$ cat src/rtl/cordic_quadrant_seq_if.sv
// Request, result and CORDIC-core signal bundle for cordic_quadrant_seq.
// The slave modport is the sequencer's view; master is the environment's view.
interface cordic_quadrant_seq_if #(
    parameter int WL = 16
);
    logic          in_valid;
    logic          in_ready;
    logic [WL-1:0] angle_in;
    logic          out_valid;
    logic          out_ready;
    logic [WL-1:0] cos_out;
    logic [WL-1:0] sin_out;
    logic          err;
    logic          core_start;
    logic [WL-1:0] core_angle;
    logic [WL-1:0] core_cos;
    logic [WL-1:0] core_sin;
    logic          core_done;

    modport slave (
        input  in_valid, angle_in, out_ready, core_cos, core_sin, core_done,
        output in_ready, out_valid, cos_out, sin_out, err, core_start, core_angle
    );

    modport master (
        output in_valid, angle_in, out_ready, core_cos, core_sin, core_done,
        input  in_ready, out_valid, cos_out, sin_out, err, core_start, core_angle
    );
endinterface

$ cat src/rtl/cordic_quadrant_seq.sv
// Quadrant pre/post-processing sequencer around a CORDIC core: reduces the
// angle into [-pi/2, pi/2], issues the core, and fixes up the cosine sign.
module cordic_quadrant_seq #(
    parameter int WL      = 16,
    parameter int FL_IN   = 13,
    parameter int TIMEOUT = 32
) (
    input  logic                 clk,
    input  logic                 rst_n,
    cordic_quadrant_seq_if.slave bus
);
    localparam int AW = WL + 1;
    localparam int CW = $clog2(TIMEOUT + 1);
    localparam int SH = 14 - FL_IN;

    localparam logic signed [AW-1:0] PI          = AW'(25736);
    localparam logic signed [AW-1:0] HALF_PI     = AW'(12868);
    localparam logic signed [AW-1:0] TWO_PI      = AW'(51472);
    localparam logic signed [AW-1:0] NEG_PI      = -PI;
    localparam logic signed [AW-1:0] NEG_HALF_PI = -HALF_PI;

    localparam logic [WL-1:0] MIN_VAL = {1'b1, {(WL-1){1'b0}}};
    localparam logic [WL-1:0] MAX_VAL = {1'b0, {(WL-1){1'b1}}};

    typedef enum logic [1:0] {IDLE, ISSUE, WAIT, HOLD} state_t;

    state_t          state_q, state_d;
    logic            in_ready_q, in_ready_d;
    logic            out_valid_q, out_valid_d;
    logic            core_start_q, core_start_d;
    logic            err_q, err_d;
    logic [WL-1:0]   cos_q, cos_d;
    logic [WL-1:0]   sin_q, sin_d;
    logic [WL-1:0]   angle_q, angle_d;
    logic            neg_q, neg_d;
    logic [CW-1:0]   cnt_q, cnt_d;
    logic [CW-1:0]   cnt_inc;
    logic            done_prev_q;
    logic            done_rise;

    logic signed [AW-1:0] a_ext, r_red, f_fold, f_sh;
    logic                 neg_fold;

    function automatic logic [WL-1:0] neg_sat(input logic [WL-1:0] v);
        if (v == MIN_VAL) return MAX_VAL;
        return -v;
    endfunction

    // Range reduction then fold into [-pi/2, pi/2]; exact +-pi/2 stays unfolded.
    always_comb begin
        a_ext = AW'($signed(bus.angle_in));
        r_red = a_ext;
        if (a_ext > PI)
            r_red = a_ext - TWO_PI;
        else if (a_ext < NEG_PI)
            r_red = a_ext + TWO_PI;

        f_fold   = r_red;
        neg_fold = 1'b0;
        if (r_red > HALF_PI) begin
            f_fold   = PI - r_red;
            neg_fold = 1'b1;
        end else if (r_red < NEG_HALF_PI) begin
            f_fold   = NEG_PI - r_red;
            neg_fold = 1'b1;
        end
        f_sh = f_fold <<< SH;
    end

    assign done_rise = bus.core_done & ~done_prev_q;
    assign cnt_inc   = cnt_q + CW'(1);

    always_comb begin
        state_d = state_q;
        angle_d = angle_q;
        neg_d   = neg_q;
        cnt_d   = cnt_q;
        cos_d   = cos_q;
        sin_d   = sin_q;
        err_d   = err_q;

        case (state_q)
            IDLE: begin
                if (bus.in_valid && in_ready_q) begin
                    angle_d = f_sh[WL-1:0];
                    neg_d   = neg_fold;
                    state_d = ISSUE;
                end
            end
            ISSUE: begin
                cnt_d   = '0;
                state_d = WAIT;
            end
            WAIT: begin
                if (done_rise) begin
                    cos_d   = neg_q ? neg_sat(bus.core_cos) : bus.core_cos;
                    sin_d   = bus.core_sin;
                    err_d   = 1'b0;
                    state_d = HOLD;
                end else begin
                    cnt_d = cnt_inc;
                    if (cnt_inc == CW'(TIMEOUT)) begin
                        cos_d   = '0;
                        sin_d   = '0;
                        err_d   = 1'b1;
                        state_d = HOLD;
                    end
                end
            end
            HOLD: begin
                if (bus.out_ready) state_d = IDLE;
            end
            default: state_d = IDLE;
        endcase

        // Handshake outputs are registered from the next state so that reset
        // forces them low and in_ready only rises on the first edge after reset.
        in_ready_d   = (state_d == IDLE);
        out_valid_d  = (state_d == HOLD);
        core_start_d = (state_d == ISSUE);
    end

    always_ff @(posedge clk or negedge rst_n) begin
        if (!rst_n) begin
            state_q      <= IDLE;
            in_ready_q   <= 1'b0;
            out_valid_q  <= 1'b0;
            core_start_q <= 1'b0;
            err_q        <= 1'b0;
            cos_q        <= '0;
            sin_q        <= '0;
            angle_q      <= '0;
            neg_q        <= 1'b0;
            cnt_q        <= '0;
            done_prev_q  <= 1'b0;
        end else begin
            state_q      <= state_d;
            in_ready_q   <= in_ready_d;
            out_valid_q  <= out_valid_d;
            core_start_q <= core_start_d;
            err_q        <= err_d;
            cos_q        <= cos_d;
            sin_q        <= sin_d;
            angle_q      <= angle_d;
            neg_q        <= neg_d;
            cnt_q        <= cnt_d;
            done_prev_q  <= bus.core_done;
        end
    end

    assign bus.in_ready   = in_ready_q;
    assign bus.out_valid  = out_valid_q;
    assign bus.core_start = core_start_q;
    assign bus.err        = err_q;
    assign bus.cos_out    = cos_q;
    assign bus.sin_out    = sin_q;
    assign bus.core_angle = angle_q;
endmodule

$ cat src/flat_wrapper.sv
// flat-port wrapper written by rule: the top's interface ports become plain ports
module cordic_quadrant_seq_flat 
#(
    parameter int WL      = 16,
    parameter int FL_IN   = 13,
    parameter int TIMEOUT = 32
)
  (clk, rst_n, bus_in_valid, bus_angle_in, bus_out_ready, bus_core_cos, bus_core_sin, bus_core_done, bus_in_ready, bus_out_valid, bus_cos_out, bus_sin_out, bus_err, bus_core_start, bus_core_angle);
  cordic_quadrant_seq_if #(.WL(WL)) bus_i ();
  input  logic clk;
  input  logic rst_n;
  input wire logic [$bits(bus_i.in_valid)-1:0] bus_in_valid;
  input wire logic [$bits(bus_i.angle_in)-1:0] bus_angle_in;
  input wire logic [$bits(bus_i.out_ready)-1:0] bus_out_ready;
  input wire logic [$bits(bus_i.core_cos)-1:0] bus_core_cos;
  input wire logic [$bits(bus_i.core_sin)-1:0] bus_core_sin;
  input wire logic [$bits(bus_i.core_done)-1:0] bus_core_done;
  output wire logic [$bits(bus_i.in_ready)-1:0] bus_in_ready;
  output wire logic [$bits(bus_i.out_valid)-1:0] bus_out_valid;
  output wire logic [$bits(bus_i.cos_out)-1:0] bus_cos_out;
  output wire logic [$bits(bus_i.sin_out)-1:0] bus_sin_out;
  output wire logic [$bits(bus_i.err)-1:0] bus_err;
  output wire logic [$bits(bus_i.core_start)-1:0] bus_core_start;
  output wire logic [$bits(bus_i.core_angle)-1:0] bus_core_angle;
  assign bus_i.in_valid = bus_in_valid;
  assign bus_i.angle_in = bus_angle_in;
  assign bus_i.out_ready = bus_out_ready;
  assign bus_i.core_cos = bus_core_cos;
  assign bus_i.core_sin = bus_core_sin;
  assign bus_i.core_done = bus_core_done;
  assign bus_in_ready = bus_i.in_ready;
  assign bus_out_valid = bus_i.out_valid;
  assign bus_cos_out = bus_i.cos_out;
  assign bus_sin_out = bus_i.sin_out;
  assign bus_err = bus_i.err;
  assign bus_core_start = bus_i.core_start;
  assign bus_core_angle = bus_i.core_angle;
  cordic_quadrant_seq #(.WL(WL), .FL_IN(FL_IN), .TIMEOUT(TIMEOUT)) u_core (.clk(clk), .rst_n(rst_n), .bus(bus_i));
endmodule
$ cat config.mk
export PLATFORM = asap7
export DESIGN_NAME = cordic_quadrant_seq_flat
export DESIGN_NICKNAME = d
export VERILOG_FILES = /design/src/rtl/cordic_quadrant_seq_if.sv /design/src/rtl/cordic_quadrant_seq.sv /design/src/flat_wrapper.sv
export SDC_FILE = /design/constraint.sdc
export NUM_CORES = 1
export LEC_CHECK = 0
export BUFFER_PORTS_ARGS = -buffer_cell BUFx2_ASAP7_75t_R
export CAP_MARGIN = 15
export CORE_UTILIZATION = 50
export CORNER = BC
export CTS_CLUSTER_SIZE = 40
export DETAILED_ROUTE_END_ITERATION = 8
export HOLD_SLACK_MARGIN = 5.0
export PLACE_DENSITY = 0.79
export RECOVER_POWER = 100
export SLEW_MARGIN = 20
export SYNTH_ARGS = -nofsm -noshare
export SYNTH_HDL_FRONTEND = slang
export SYNTH_SLANG_ARGS = --single-unit
$ cat constraint.sdc
# times in ps, capacitances in fF
create_clock -name clk -period 320 [get_ports clk]
set_input_delay 16 -clock clk [delete_from_list [all_inputs] [get_ports clk]]
set_output_delay 16 -clock clk [all_outputs]
set_load 1 [all_outputs]
Word level (Yosys, flattened, before mapping)
Index checks and enable logic that the tools add are counted.
- input port bits: 53
- logic and storage cells: 63
- output and inout port bits: 52
- register bits after elaboration: 61
- $add $sub $neg: 6
- eq/ne operators: 8
- magnitude comparators: 4
- reductions and logical operators: 8
- multiplexer cells: 24
- bitwise logic cells: 2
- operators with widths (kind ; count):
    16-bit two-way mux ; 6
    17-bit two-way mux ; 2
    15-bit two-way mux ; 2
    14-bit by 15-bit subtractor with 15-bit output (first input constant) ; 2
    16-bit by 17-bit adder with 17-bit output (second input constant) ; 1
    17-bit by 15-bit > comparator with 1-bit output (second input constant) ; 1
    17-bit by 15-bit < comparator with 1-bit output (second input constant) ; 1
    16-bit by 17-bit subtractor with 17-bit output (second input constant) ; 1
    16-bit == test (second input constant) ; 1
    16-bit > comparator (second input constant) ; 1
    16-bit < comparator (second input constant) ; 1
    16-bit negator ; 1
    6-bit case mux with 2 select lines ; 1
    2-bit two-way mux ; 4
    2-bit case mux with 4 select lines ; 1
    1-bit two-way mux ; 7
    6-bit by 1-bit adder with 6-bit output (second input constant) ; 1
    2-bit == test (second input constant) ; 3
    6-bit == test (second input constant) ; 1
    6-bit two-way mux ; 1
    2-bit AND reduction ; 3
    2-bit by 1-bit == test with 1-bit output (second input constant) ; 2
    2-bit zero test ; 2
    2-bit nonzero test ; 2
    other kinds (4) ; 4

Longest topological paths before layout
Gate-level depths: netlist of run 1.
- depth in word-level cells: 7
- mapped depth: 13
- gate-level depth less buffers: 10

Worst setup path after synthesis of run 1
Ideal clock, no wire load.
- kind: input to register
- start point: input port bus_angle_in[9]
- end point: register u_core.angle_q[2] (netlist: u_core.bus.core_angle[2])
- cell stages on the path: 13
- setup slack: 16.4 ps
- data arrival time: 288.9 ps
- path buffers: 3
- required time: 305.2 ps
- library setup time: 14.8 ps
- cells stage by stage: BUFx3 OR3x2 NOR3x2 AOI211x1 BUFx6f OR5x1 AO21x1 AO211x2 AOI211x1 NOR2x2 BUFx6f OAI21x1 AND3x2
- cells in the longest elaborated chain, start to end: 6
- elaborated cells between the ends (all ways): 12
- those cells by class: add/sub (4); order compare (4); mux (4)
- RTL lines (element ; RTL line ; RTL):
    start, declared ; flat_wrapper.sv:13 ; input wire logic [$bits(bus_i.angle_in)-1:0] bus_angle_in;
    16-bit by 17-bit adder with 17-bit output / 16-bit < comparator (equally long branches) ; cordic_quadrant_seq.sv:56, cordic_quadrant_seq.sv:55 ;
    17-bit two-way mux ; cordic_quadrant_seq.sv:55 ; else if (a_ext < NEG_PI)
    17-bit two-way mux * ; cordic_quadrant_seq.sv:53 ; if (a_ext > PI)
    17-bit by 15-bit < comparator with 1-bit output / 14-bit by 15-bit subtractor with 15-bit output (equally long branches) ; cordic_quadrant_seq.sv:63, cordic_quadrant_seq.sv:64 ;
    15-bit two-way mux ; cordic_quadrant_seq.sv:63 ; end else if (r_red < NEG_HALF_PI) begin
    15-bit two-way mux * ; cordic_quadrant_seq.sv:60 ; if (r_red > HALF_PI) begin
    end signal, assigned ; cordic_quadrant_seq.sv:144 ; angle_q <= angle_d;
    end, declared ; cordic_quadrant_seq.sv:34 ; logic [WL-1:0] angle_q, angle_d;
Every way passes the cells marked *; elsewhere a longest branch is shown, timed or not.
A chain may end at the register's enable or synchronous reset.

Worst setup path after layout of run 1
- start point: input port bus_angle_in[6]
- end point: register u_core.angle_q[2] (netlist: u_core.bus.core_angle[2])
The elaborated chain is that of the path after synthesis.

==> flow_summary.yaml, run 1 <==
power_and_ir_drop:
  p_leak_nw: 50.1
  vdd_drop_max_v: 0.00591
  p_per_area_nw_per_um2: 18400
worst_setup_path:
  criticalPathCategory: "in -> reg"
  crit_buf_inv: 3
  reg2reg_from: "u_core.cnt_q[1]"
  critPathMaxFanout: 8
  cp-start-kind: "input pin"
  critPathMaxStageDelay_ps: 40
  cpMaxStageDelayCell: "OR5x1"
  worstPathArrival_ps: 317
  startpoint: "bus_angle_in[6]"
  critical_path.top_delay_family: "simple AND/OR/NAND/NOR gates"
  path_cells: "BUFx2 > OR3x1 > NOR3x2 > AOI211x1 > BUFx2 > OR5x1 > AOI22x1 > AND5x1 > AO21x2 > NOR2x1 > BUFx6f > OAI21x1 > AND3x2"
  required_ps: 350
  cpMostUsedCell: "BUFx2"
  end_kind: "flop"
floorplanning:
  start_util: 0.513
  ios: 105
  die_w_um: 13.9
  core_um2: 137
  dieArea_um2: 192
  dieHeight_um: 13.9
  num_rows: 43
synth:
  synthDistinctLibCells: 48
  ys_warn_count: 1
  synth_area_um2: 70.5
  ys_ff_latch: 61
  synthFlopType: "DFFASRHQNx1"
  async_flop_share: 1.00
  synth.area.top_cells: "DFFASRHQNx1 33%, XNOR2x2 7.3%, OA21x2 6.4%, INVx1 5.0%, AO21x1 3.8%"
  yosysTopAreaCell: "DFFASRHQNx1"
  postSynthCellCount: 537
  ys_seq_area_frac: 0.328
  synth_commonest_cells: "80 x INVx1, 61 x DFFASRHQNx1, 44 x OA21x2"
  synth_most_common_cell: "INVx1"
  synth_top_area_frac: 0.328
  syn_area_per_cell_um2: 0.131
cts:
  clock-sinks: 61
  clkLatencyLatePin_ps: 45
  cts_buffer_depth: 2
  ctsResizeCount: 0
  root_buffer: "BUFx4"
  cts_tree: "built"
  cts_buffers: 9
  post-cts-setup-buffers: 0
  cts_hold_buffers: 50
  cts_max_level: 3
  clk_pin_slew_ps: 14
cells_and_area:
  utilization: 0.655
  design_area_um2: 89.9
  area_delta_synth_final_pct: 27.6
  drive_gt1_frac: 0.451
  fin_nets: 826
  antenna_cells: 0
detailed_routing:
  avgViaCountPerCell: 6.80
  first_pass_iters: 6
  route.m4.wl_um: 140
  wl_m2_um: 532
  ant_nets: 0
  drc: 0
  drt-total-wl_um: 1570
  wl_per_cell_um: 1.82
  wl_m3_um: 847
  drtIter0Drc: 98
  maxUsedRoutingLayer: "M5"
  vias: 5871
sta:
  worstMarginPinSlew_ps: 196
  hold_viol: 0
  tns_ps: 0
  setup_ws_ps: 33.0
  setup_violations: 0
  fin_crit_sh: 0.897
  fmax_mhz: 3480
  clock-skew-final_ps: 2.49
  max-slew-margin-rel: 0.389
  rsz0062_at_grt: "no"
  slew_viol_final: 0
  period_minus_slack_ps: 287
place:
  gp_congestion: 0.597
  dp_hpwl_um: 1210
  io_buffers: 103
  placed_area_um2: 84.3
  pre_cts_ws_ps: 4.16
run:
  cap_viol_max_count: 0
min_path:
  min_path_type: "in -> reg"
  min_from: "bus_core_cos[12]"
global_route:
  grt_overflow: 0
  grt_usage: 0.101
  grt_max_degree: 62
  grt_pass1_wl_um: 2600
  grt_pass1_vias: 5558
status:
  outcome: "completed"
-- worst register-to-register path, delay by kind of cell, from the launching register on --
family                 cells  stage delay (ps)
DFF                        1               55
and+or+nand+nor            4              100
AOI/OAI and AO/OA          2               44
buffers and inverters      1               49
-- layout by cell type (no fill, tap or decap), types with 6 or more instances in the layout --
cell type	n
BUFx2	161
INVx1	80
DFFASRHQNx1	61
TIEHIx1	61
OA21x2	44
XNOR2x2	32
BUFx3	32
NAND2x1	31
AO21x1	31
OR3x1	30
OAI21x1	23
AND3x1	21
AND2x2	20
NOR2x1	15
OR4x1	12
OA211x2	11
OR2x2	10
BUFx4	9
AND4x1	8
AOI21x1	7
AOI221x1	7
AO32x1	6
AO22x1	6
-- cell type report --
type / instances / area (um2)
Tap cell: 86 / 2.51
Inverter: 80 / 3.50
Clock buffer: 15 / 2.04
Timing Repair Buffer: 197 / 15.2
Multi-Input combinational cell: 362 / 40.8
Fill cell: 696 / 47.4
Sequential cell: 61 / 23.1
Tie cell: 62 / 2.71
Clock inverter: 1 / 0.0875
-- metrics by stage --
stage | hold slack (ps) | cells | power, mW
6_report | 6.58 | 864 | 1.66
5_1_grt | 5.01 | 864 | 1.72
4_1_cts | 5.05 | 863 | 1.66
3_5_place_dp | 19.9 | 797 | 1.38
3_3_place_gp | 19.8 | 797 | 1.37
2_1_floorplan | -0.903 | 597 | 1.17
-- metal layers --
| metal | global-route usage | vias up |
|---|---|---|
| M7 | 0 | - |
| M6 | 0 | 0 |
| M5 | 0.0304 | 0 |
| M4 | 0.0254 | 57 |
| M3 | 0.230 | 365 |
| M2 | 0.202 | 3183 |
| M1 | - | 2266 |
-- registers in the layout, summed over array words and instances, names as in the netlist --
| signal | flops |
|---|---|
| u_core.bus.err | 1 |
| u_core.bus.in_ready | 1 |
| u_core.neg_q | 1 |
| u_core.bus.out_valid | 1 |
| u_core.bus.cos_out | 16 |
| u_core.bus.core_angle | 15 |
| u_core.bus.core_start | 1 |
| u_core.done_prev_q | 1 |
| u_core.cnt_q | 6 |
| u_core.bus.sin_out | 16 |
| u_core.state_q | 2 |
-- final timing paths --
kind	end	slack, ps	cells past startpoint
setup / recovery	u_core.bus.core_angle[2]	33	13
setup reg to reg	u_core.bus.sin_out[3]	69	7
hold reg to reg	u_core.bus.cos_out[11]	46	2
max in group asynchronous	u_core.bus.core_angle[11]	273	1
hold / removal	u_core.bus.cos_out[12]	7	4
min in group asynchronous	u_core.bus.sin_out[2]	9	1
-- report_power, final --
part / switching [mW] / internal [mW] / total (mW)
clock network: 0.101 / 0.163 / 0.264
logic: 0.360 / 0.459 / 0.819
registers: 0.0998 / 0.476 / 0.576
-- cells by family after synthesis --
family | Yosys count | share of synthesized area
xor+xnor | 37 | 0.0844
flops | 61 | 0.328
simple gates | 167 | 0.230
other cells | 2 | 0.00124
compound gates | 158 | 0.267
buf+inv | 112 | 0.0900
No activity file was read; power rests on OpenSTA's default activity.
==> run 2, diff against run 1 <==
--- a/config.mk
+++ b/config.mk
@@ -5,16 +5,18 @@
 export SDC_FILE = /design/constraint.sdc
 export NUM_CORES = 1
 export LEC_CHECK = 0
+export ABC_AREA = 1
 export BUFFER_PORTS_ARGS = -buffer_cell BUFx2_ASAP7_75t_R
 export CAP_MARGIN = 15
-export CORE_UTILIZATION = 50
+export CORE_UTILIZATION = 55
 export CORNER = BC
 export CTS_CLUSTER_SIZE = 40
 export DETAILED_ROUTE_END_ITERATION = 8
 export HOLD_SLACK_MARGIN = 5.0
-export PLACE_DENSITY = 0.79
+export PLACE_DENSITY = 0.84
 export RECOVER_POWER = 100
 export SLEW_MARGIN = 20
 export SYNTH_ARGS = -nofsm -noshare
 export SYNTH_HDL_FRONTEND = slang
 export SYNTH_SLANG_ARGS = --single-unit
+export TNS_END_PERCENT = 50
==> flow_summary.yaml, run 2 <==
status:
  outcome: "completed"
cts:
  clkLatencyLatePin_ps: 46
  ctsResizeCount: 0
  clk_pin_slew_ps: 15
  clock-sinks: 61
  cts_buffers: 9
  post-cts-setup-buffers: 0
  cts_buffer_depth: 2
  root_buffer: "BUFx4"
  cts_tree: "built"
  cts_max_level: 3
detailed_routing:
  wl_per_cell_um: 1.69
  drtIter0Drc: 101
  avgViaCountPerCell: 6.44
  drt-total-wl_um: 1660
  drc: 0
  vias: 6292
  ant_nets: 0
  first_pass_iters: 4
synth:
  syn_area_per_cell_um2: 0.122
  synthAdderAreaFrac: 0
  ys_warn_count: 1
  synth_area_um2: 81.4
  synth-xor-area-share: 0.0788
  synth_comb_area_leader: "compound AO/OA/AOI/OAI gates"
  synth_commonest_cells: "113 x INVx1, 86 x NOR2x1, 65 x NAND2x1"
  synth.area.top_cells: "DFFASRHQNx1 28%, NOR2x1 9.2%, OAI21x1 8.7%, AOI21x1 8.2%, XOR2x2 7.3%"
  synth-simple-area-share: 0.264
  async_flop_share: 1.00
  synth-compound-area-share: 0.267
  postSynthCellCount: 665
  synth_top_area_frac: 0.284
  synth_most_common_cell: "INVx1"
  synthFlopType: "DFFASRHQNx1"
  ys_ff_latch: 61
  ys_seq_area_frac: 0.284
  yosysTopAreaCell: "DFFASRHQNx1"
  synthDistinctLibCells: 34
floorplanning:
  num_rows: 44
  core_um2: 144
  start_util: 0.566
  dieHeight_um: 14.2
  ios: 105
  die_w_um: 14.2
  dieArea_um2: 201
place:
  dp_cells: 913
  placed_area_um2: 93.4
  pre_cts_ws_ps: 0.936
  io_buffers: 103
  dp_hpwl_um: 1310
  gp_congestion: 0.579
sta:
  worstMarginPinSlew_ps: 202
  period_minus_slack_ps: 297
  setup_ws_ps: 22.8
  clock-skew-final_ps: 3.09
  fin_crit_sh: 0.929
  max-slew-margin-rel: 0.368
  hold_viol: 0
  tns_ps: 0
  setup_violations: 0
  slew_viol_final: 0
  rsz0062_at_grt: "no"
  fmax_mhz: 3370
global_route:
  grt_max_degree: 62
  grt_overflow: 0
  grt_usage: 0.105
  grt_pass1_vias: 6107
  grt_pass1_wl_um: 2770
power_and_ir_drop:
  p_leak_nw: 51.3
  vdd_drop_max_v: 0.00399
  power_mw: 1.63
  p_per_area_nw_per_um2: 16500
cells_and_area:
  final_common_cell: "BUFx2"
  nFillCells: 741
  antenna_cells: 0
  layout_common_cells: "156 x BUFx2, 114 x INVx1, 87 x NOR2x1"
  fin_nets: 937
  area_delta_synth_final_pct: 21.2
  design_area_um2: 98.7
  drive_gt1_frac: 0.328
  layout.cells.non_filler: 977
worst_setup_path:
  worstPathArrival_ps: 328
  critPathMaxFanout: 9
  critPathMaxStageDelay_ps: 32
  cp-start-kind: "input pin"
  path_cells: "BUFx2 > BUFx2 > NOR2x1 > NAND2x1 > NOR3x1 > AOI21x1 > NAND2x2 > BUFx2 > NAND2x1 > XOR2x2 > NAND2x1 > NOR2x1 > NAND2x1 > OAI21x1 > NOR2x2 > NOR2x1 > INVx1 > OAI21x1 > OAI21x1"
  end_kind: "flop"
  criticalPathCategory: "in -> reg"
  required_ps: 351
  r2r_slack_ps: 83
  r2r_cells: 6
  cpMostUsedCell: "NAND2x1"
  cpMaxStageDelayCell: "XOR2x2"
  r2r_end: "u_core.bus.sin_out[9]"
  reg2reg_from: "u_core.state_q[1]"
min_path:
  min_path_cells: 4
  min_from: "bus_core_sin[7]"
  worstHoldEndpoint: "u_core.bus.sin_out[7]"
  min_path_type: "in -> reg"
run:
  cap_viol_max_count: 0
## run 2: cell types whose count changed after synthesis, moves of 33 or more
cell and delta:
AOI21x1 +50, NOR2x1 +72, XOR2x2 +33, OAI21x1 +38
NAND2x1 +35, INVx1 +33
## run 2: worst max-delay path, delay by kind of cell
family / cells / cell delay [ps]
xor+xnor: 1 / 32
compound gates: 4 / 47
simple gates: 10 / 147
buf+inv: 4 / 80
## run 2: area by class of cell
type                       instances  area (um2)  share of cell area
sequential                        61        23.1               0.234
inverter                         119        5.39              0.0547
clock buffer                      14        1.71              0.0173
clock inverter                     2       0.160             0.00163
tie                               62        2.71              0.0275
multi-input combinational        453        49.6               0.502
timing repair buffer             178        13.4               0.136
tap                               88        2.57              0.0260
## run 2: worst max-delay path by stage
stage,cells after the start,from,end
6_report,19,bus_angle_in[1],u_core.bus.core_angle[3]
5_1_grt,19,bus_angle_in[1],u_core.bus.core_angle[2]
4_1_cts,19,bus_angle_in[1],u_core.bus.core_angle[12]
3_5_place_dp,19,bus_angle_in[13],u_core.bus.core_angle[12]
3_3_place_gp,19,bus_angle_in[13],u_core.bus.core_angle[12]
2_1_floorplan,17,bus_angle_in[3],u_core.bus.core_angle[3]
## run 2: power breakdown
group | total, mW | switching, mW | internal [mW]
clock | 0.240 | 0.106 | 0.134
sequential | 0.507 | 0.0514 | 0.455
combinational | 0.881 | 0.463 | 0.419
## run 2: what timing repair did
action | in CTS | in global routing
setup endpoints to repair | 0 | 0
hold buffers | 46 | 2
endpoints found under the hold margin | 26 | 2
## run 2: kinds of logic (layout without fill, tap and decap cells)
logic type             count (synthesis)  after routing
XOR/XNOR                              40             40
other                                  2             62
AND/OR/NAND/NOR                      220            220
AO/OA/AOI/OAI                        193            193
flip-flops                            61             61
buffers and inverters                149            313
## run 2: metal layers
layer	track usage	wire [um]
M7	0	0
M6	0	0
M5	0.0294	56
M4	0.0238	155
M3	0.234	878
M2	0.223	566
## run 2: metrics by stage
stage / util / hold slack, ps
after global routing: 0.687 / 5.08
after CTS: 0.686 / 5.57
after global placement: 0.650 / 18.1
final: 0.687 / 6.54
after floorplan: - / -0.903
after detailed placement: 0.650 / 18.4
